`src/rtl/gtech_and_tree_pipe.sv`:
```
// gtech_and_tree_pipe: pipelined binary AND-reduction tree with per-stage valid/ready handshake.
// Define GTECH_AND_TREE_ZCNT_EN to add ZCNT, a saturating count of delivered Z = 0 results.
module gtech_and_tree_pipe #(
  parameter int WIDTH = 8
) (
  input  logic             CP,
  input  logic             R,
  input  logic [WIDTH-1:0] A,
  input  logic             IN_VALID,
  output logic             IN_READY,
  output logic             Z,
  output logic             OUT_VALID,
  input  logic             OUT_READY
`ifdef GTECH_AND_TREE_ZCNT_EN
  ,
  output logic [15:0]      ZCNT
`endif
);
  localparam int STAGES = $clog2(WIDTH);
  // Heap-ordered tree: node n has children 2n and 2n+1; nodes WIDTH.. are the live inputs,
  // nodes 1..WIDTH-1 are registers, stage k holding nodes WIDTH>>k .. (WIDTH>>(k-1))-1.
  logic [WIDTH-1:1]   q;
  logic [2*WIDTH-1:1] t;
  logic [STAGES:1]    v;
  logic [STAGES:1]    vin;
  logic [STAGES+1:1]  r;
  assign t = {A, q};
  assign vin = (v << 1) | STAGES'(IN_VALID);
  always_comb begin
    r[STAGES+1] = OUT_READY;
    for (int k = STAGES; k >= 1; k--) r[k] = ~v[k] | r[k+1];
  end
  always_ff @(posedge CP)
    if (R) begin
      q <= '0;
      v <= '0;
    end else begin
      for (int k = 1; k <= STAGES; k++) if (r[k]) v[k] <= vin[k];
      for (int n = 1; n < WIDTH; n++)
        for (int k = 1; k <= STAGES; k++)
          if (r[k] && n >= (WIDTH >> k) && n < (WIDTH >> (k - 1))) q[n] <= t[2*n] & t[2*n+1];
    end
  assign IN_READY = r[1] | R;
  assign OUT_VALID = v[STAGES] & ~R;
  assign Z = t[1] & ~R;
`ifdef GTECH_AND_TREE_ZCNT_EN
  always_ff @(posedge CP)
    if (R) ZCNT <= '0;
    else if (OUT_VALID && OUT_READY && !Z && ZCNT != 16'hFFFF) ZCNT <= ZCNT + 16'd1;
`endif
endmodule

```
`config.mk`:
```
export PLATFORM = ihp-sg13g2
export DESIGN_NAME = gtech_and_tree_pipe
export DESIGN_NICKNAME = d
export VERILOG_FILES = /design/src/rtl/gtech_and_tree_pipe.sv
export SDC_FILE = /design/constraint.sdc
export NUM_CORES = 1
export LEC_CHECK = 0
export BUFFER_PORTS_ARGS = -buffer_cell sg13g2_buf_4
export CORE_AREA = 18 18 81 84
export DETAILED_ROUTE_END_ITERATION = 12
export DIE_AREA = 0 0 99 102
export HOLD_SLACK_MARGIN = 0.06
export PLACE_DENSITY = 0.53
export SETUP_SLACK_MARGIN = 0.15
export SYNTH_ARGS = -nofsm -noshare
export SYNTH_HDL_FRONTEND = slang
export SYNTH_SLANG_ARGS = --single-unit
```
`constraint.sdc`:
```
create_clock -name CP -period 1.5 [get_ports CP]
set_clock_uncertainty 0.2 [all_clocks]
set_input_delay 0.15 -clock CP [delete_from_list [all_inputs] [get_ports CP]]
set_output_delay 0.15 -clock CP [all_outputs]
set_load 0.01 [all_outputs]
```
# --- Word-level counts from Yosys, hierarchy flattened ---
# Index checks and enable logic that the tools add are counted.
classes:
  bitwise_logic: 18
ops:
  columns: ["op", "count"]
  rows:
  - ["AND 1 bit", 9]
  - ["inverter 1 bit", 4]
  - ["bitwise OR 1 bit", 4]
  - ["bitwise OR 3 x 1 -> 3 bit", 1]
totals:
  regBits: 10
  out_inout_bits: 3
  elab_cells: 24

# --- Logic depth before layout (Yosys ltp) ---
logic_depth:
  word_depth: 5
  mapped_depth: 4

# --- Worst setup path before layout ---
# OpenSTA, ideal clock, no wires.
synth_timing:
  path_kind: "register to register"
  startpoint: "reg v[3] in the netlist's numbering"
  endpoint: "reg q[4] in the netlist's numbering"
  arrival_time_ns: 0.580
  path_slack_ns: 0.600
  path_stages_with_launch: 5
  path_buffers: 1
  synth_period_minus_slack_ns: 0.900
  path_cell_list: "dfrbpq_1 nor2b_2 buf_8 nand4_1 nand2b_1"
synth_between:
  elab_chain_cells: 4
synth_rtl:
  columns: ["item", "line_no", "rtl"]
  rows:
  - ["start: declaration", "24", "logic [STAGES:1] v;"]
  - ["start signal: assignment", "36", "v <= '0;"]
  - ["inverter 1 bit", "31", "for (int k = STAGES; k >= 1; k--) r[k] = ~v[k] | r[k+1];"]
  - ["bitwise OR 1 bit (3 in series)", "31", null]
  - ["end signal: indexed assignment", "41", "if (r[k] && n >= (WIDTH >> k) && n < (WIDTH >> (k - 1))) q[n] <= t[2*n] & t[2*n+1];"]
  - ["end: declaration", "22", "logic [WIDTH-1:1] q;"]
# No other way between the ends.
# A chain may end at the register's enable or synchronous reset.

# --- Final worst setup path ---
layout_timing:
  startpoint: "in R"
  endpoint: "out OUT_VALID"
layout_between:
  elab_chain_cells: 2
layout_rtl:
  columns: ["item", "line_no", "rtl"]
  rows:
  - ["start: declaration", "7", "input logic R,"]
  - ["inverter 1 bit", "44", "assign OUT_VALID = v[STAGES] & ~R;"]
  - ["AND 1 bit", "44", null]
  - ["end: declaration", "12", "output logic OUT_VALID,"]
# No other way between the ends.

==> Implementation_results.wiki <==
{| class="wikitable"
! Metric !! Value
|-
| Number of max-fanout violations in the final report || 0
|-
| Core ar. || approximately 4000 sq um
|-
| Port buffer count || 14
|-
| Tap cell instance count || 0
|-
| Count of antenna diodes in the layout || 0
|-
| CTS max path bufs || 2
|-
| Proportion of synthesized chip area in sequential cells || 0.543
|-
| Detail Route Antenna Nets || 0
|-
| Kind of critical path || in2out
|-
| Post-CTS resize count || 0
|-
| Total detailed-routing wirelength || between 1500 and 2000 microns
|-
| Clock latency reported for the late side of the worst-skew pair || 0.16 ns
|-
| Top area cells in the synthesized netlist || dfrbpq_1 54%, a21oi_1 9.1%, nand3b_1 8.5%, nand3_1 5.0%, nand4_1 4.8%
|-
| Required time at the worst-slack endpoint || around 1.2 ns
|-
| Number of synthesized register bits || 10
|-
| CP startpoint kind || input port
|-
| Share of the clock period used by the worst path after layout || 0.853
|-
| Total power || roughly 0.00052 W
|-
| Share of the synthesized area in the top cell type || 0.543
|-
| Max frequency || just under 800 MHz
|-
| Min cycle time layout || 1.28 ns
|-
| Post-synthesis average cell area || around 17 sq um
|-
| Final setup violating endpoints || 0
|-
| Final net count || approximately 110
|-
| Average detailed-routed wire length per instance || 18.6 microns
|-
| HPWL after detailed placement || about 1300 microns
|-
| Top-count cell post-synth || dfrbpq_1
|-
| CP Max Fanout || 7
|-
| Setup tns final || 0 ns
|-
| Number of buffers created by CTS || 3
|-
| Most common cell type on the critical path || buf_4
|-
| Grt ovf || 0
|-
| Total number of placement rows || 17
|-
| Count of routing violations after the opening detailed-route iteration || 19
|-
| Share of cells above drive strength 1 || 0.198
|-
| Final weighted congestion in routability-driven placement || 0.518
|-
| Max-slew violation count || 0
|-
| Slowest cell on crit path || dlygate4sd3_1
|-
| Most used flip-flop cell after synthesis || dfrbpq_1
|-
| Pin count of the biggest net entering global routing || 8
|-
| Number of H-tree levels || 1
|-
| Clock transition at the registers of the reported paths || 0.05 ns
|-
| Setup repair after global routing missed its margin || false
|-
| CP Capture Type || output pin
|-
| Area added between synthesis and finish || 53.1%
|-
| Max-Slew Margin vs Limit || 0.949
|-
| Synthesized area || between 900 and 1000 sq um
|-
| Data arrival, critical path || between 0.9 and 1 ns
|-
| GRT Resource Usage Total || 0.0276
|-
| Cell types with the highest counts after synthesis || 10 x dfrbpq_1, 9 x a21oi_1, 6 x nand3b_1
|-
| Number of antenna violations at the first check in global routing || 0
|-
| Standby leakage power || roughly 170 nW
|-
| Highest ir drop seen on vdd || 3.25 mV
|-
| Area leader, netlist || dfrbpq_1
|-
| # hold bufs at CTS || 12
|-
| Stage delay of the slowest cell on the critical path || approximately 0.37 ns
|-
| Die Height || 102 microns
|-
| Number of vias per cell || roughly 5
|-
| Number of sinks handled by clock tree synthesis || 10
|-
| Cell Chain, Critical Path || dlygate4sd3_1 > buf_4 > buf_1 > nor2b_1 > buf_4
|-
| Max cap viols || 0
|-
| Total via count in the routed design || 456
|-
| Total of warnings raised by yosys || 1
|-
| Post-route worst hold slack || 0.0965 ns
|-
| Initial core utilization || 0.225
|-
| Drt drc || 0
|-
| Run status || finished clean
|-
| Vias in the first global route || 520
|-
| Post-CTS setup repair buffer count || 0
|-
| Cell variety after synth || 15
|-
| Die X-Extent || between 90 and 100 microns
|-
| Path class of the lowest-slack min-delay path || in2reg
|-
| I/O pin count || 15
|-
| Cell area power density || about 370 nW/um^2
|-
| First drt pass iteration count || 5
|-
| Final hold violation count || 0
|-
| TritonCTS clock tree || built
|-
| Measured slew at the worst slew-check pin || 0.129 ns
|-
| Wire length of the first global-routing pass || a little under 3000 microns
|-
| Cells after synthesis || 52
|-
| Root buffer cell || buf_2
|-
| Die Footprint || roughly 10000 sq um
|}
path summary, 6_finish.rpt:
| kind | startpoint | end | slack [ns] | depth (start not counted) |
|---|---|---|---|---|
| setup / recovery | R | OUT_VALID | 0.22 | 5 |
| hold / removal | OUT_READY | q[5] | 0.1 | 4 |
| setup reg to reg | v[3] | q[5] | 0.26 | 4 |
| hold reg to reg | q[1] | q[1] | 0.1 | 2 |
layer usage:
metal / routed length [microns] / track usage / share of wire / vias to the layer above
Metal1: - / - / - / 256
Metal2: 884 / 0.0677 / 0.52 / 186
Metal3: 772 / 0.0450 / 0.45 / 14
Metal4: 41 / 0 / 0.024 / 0
Metal5: 0 / 0 / 0 / -
critical path: cells and delay by family:
family / cells / cell delay, ns
buf+inv: 4 / 0.70
simple gates: 1 / 0.08
kinds of logic after synthesis:
group | after synthesis | share of synthesized area
other | 1 | 0.00805
buffers and inverters | 5 | 0.0584
flip-flops | 10 | 0.543
AO/OA/AOI/OAI | 9 | 0.0905
AND/OR/NAND/NOR | 27 | 0.300
state kept, by name, summed over array words and instances, names as in the netlist:
name  flops
q         7
v         3
report_power, final:
part           switching [W]  internal (W)
logic              0.0000166     0.0000364
clock network      0.0000518     0.0000397
registers         0.00000328      0.000367
total              0.0000717      0.000443
cell type report:
class | instances | area, sq um
Clock buffer | 3 | 27.2
Multi-Input combinational cell | 36 | 352
Inverter | 2 | 10.9
Fill cell | 261 | 2630
Tie cell | 10 | 72.6
Sequential cell | 10 | 490
Timing Repair Buffer | 30 | 428
stage by stage:
step,instances,setup WS (ns),area [sq um],utilization
floorplan,61,0.600,967,-
global placement,76,0.455,1160,0.289
detailed placement,76,0.440,1160,0.289
CTS,91,0.216,1380,0.344
global route,91,0.158,1380,0.344
finish,91,0.221,1380,0.344
cell usage in the layout (no fill, tap or decap), types with 2 or more instances in the layout:
cell           count
a21oi_1            9
nor2_1             3
nand4_1            4
nand3b_1           6
tiehi             10
nand3_1            5
buf_1              4
nand2b_1           4
dfrbpq_1          10
dlygate4sd3_1     12
buf_4             14
buf_2              3
inv_1              2
nor2b_1            2
No activity file was read; power rests on OpenSTA's default activity.
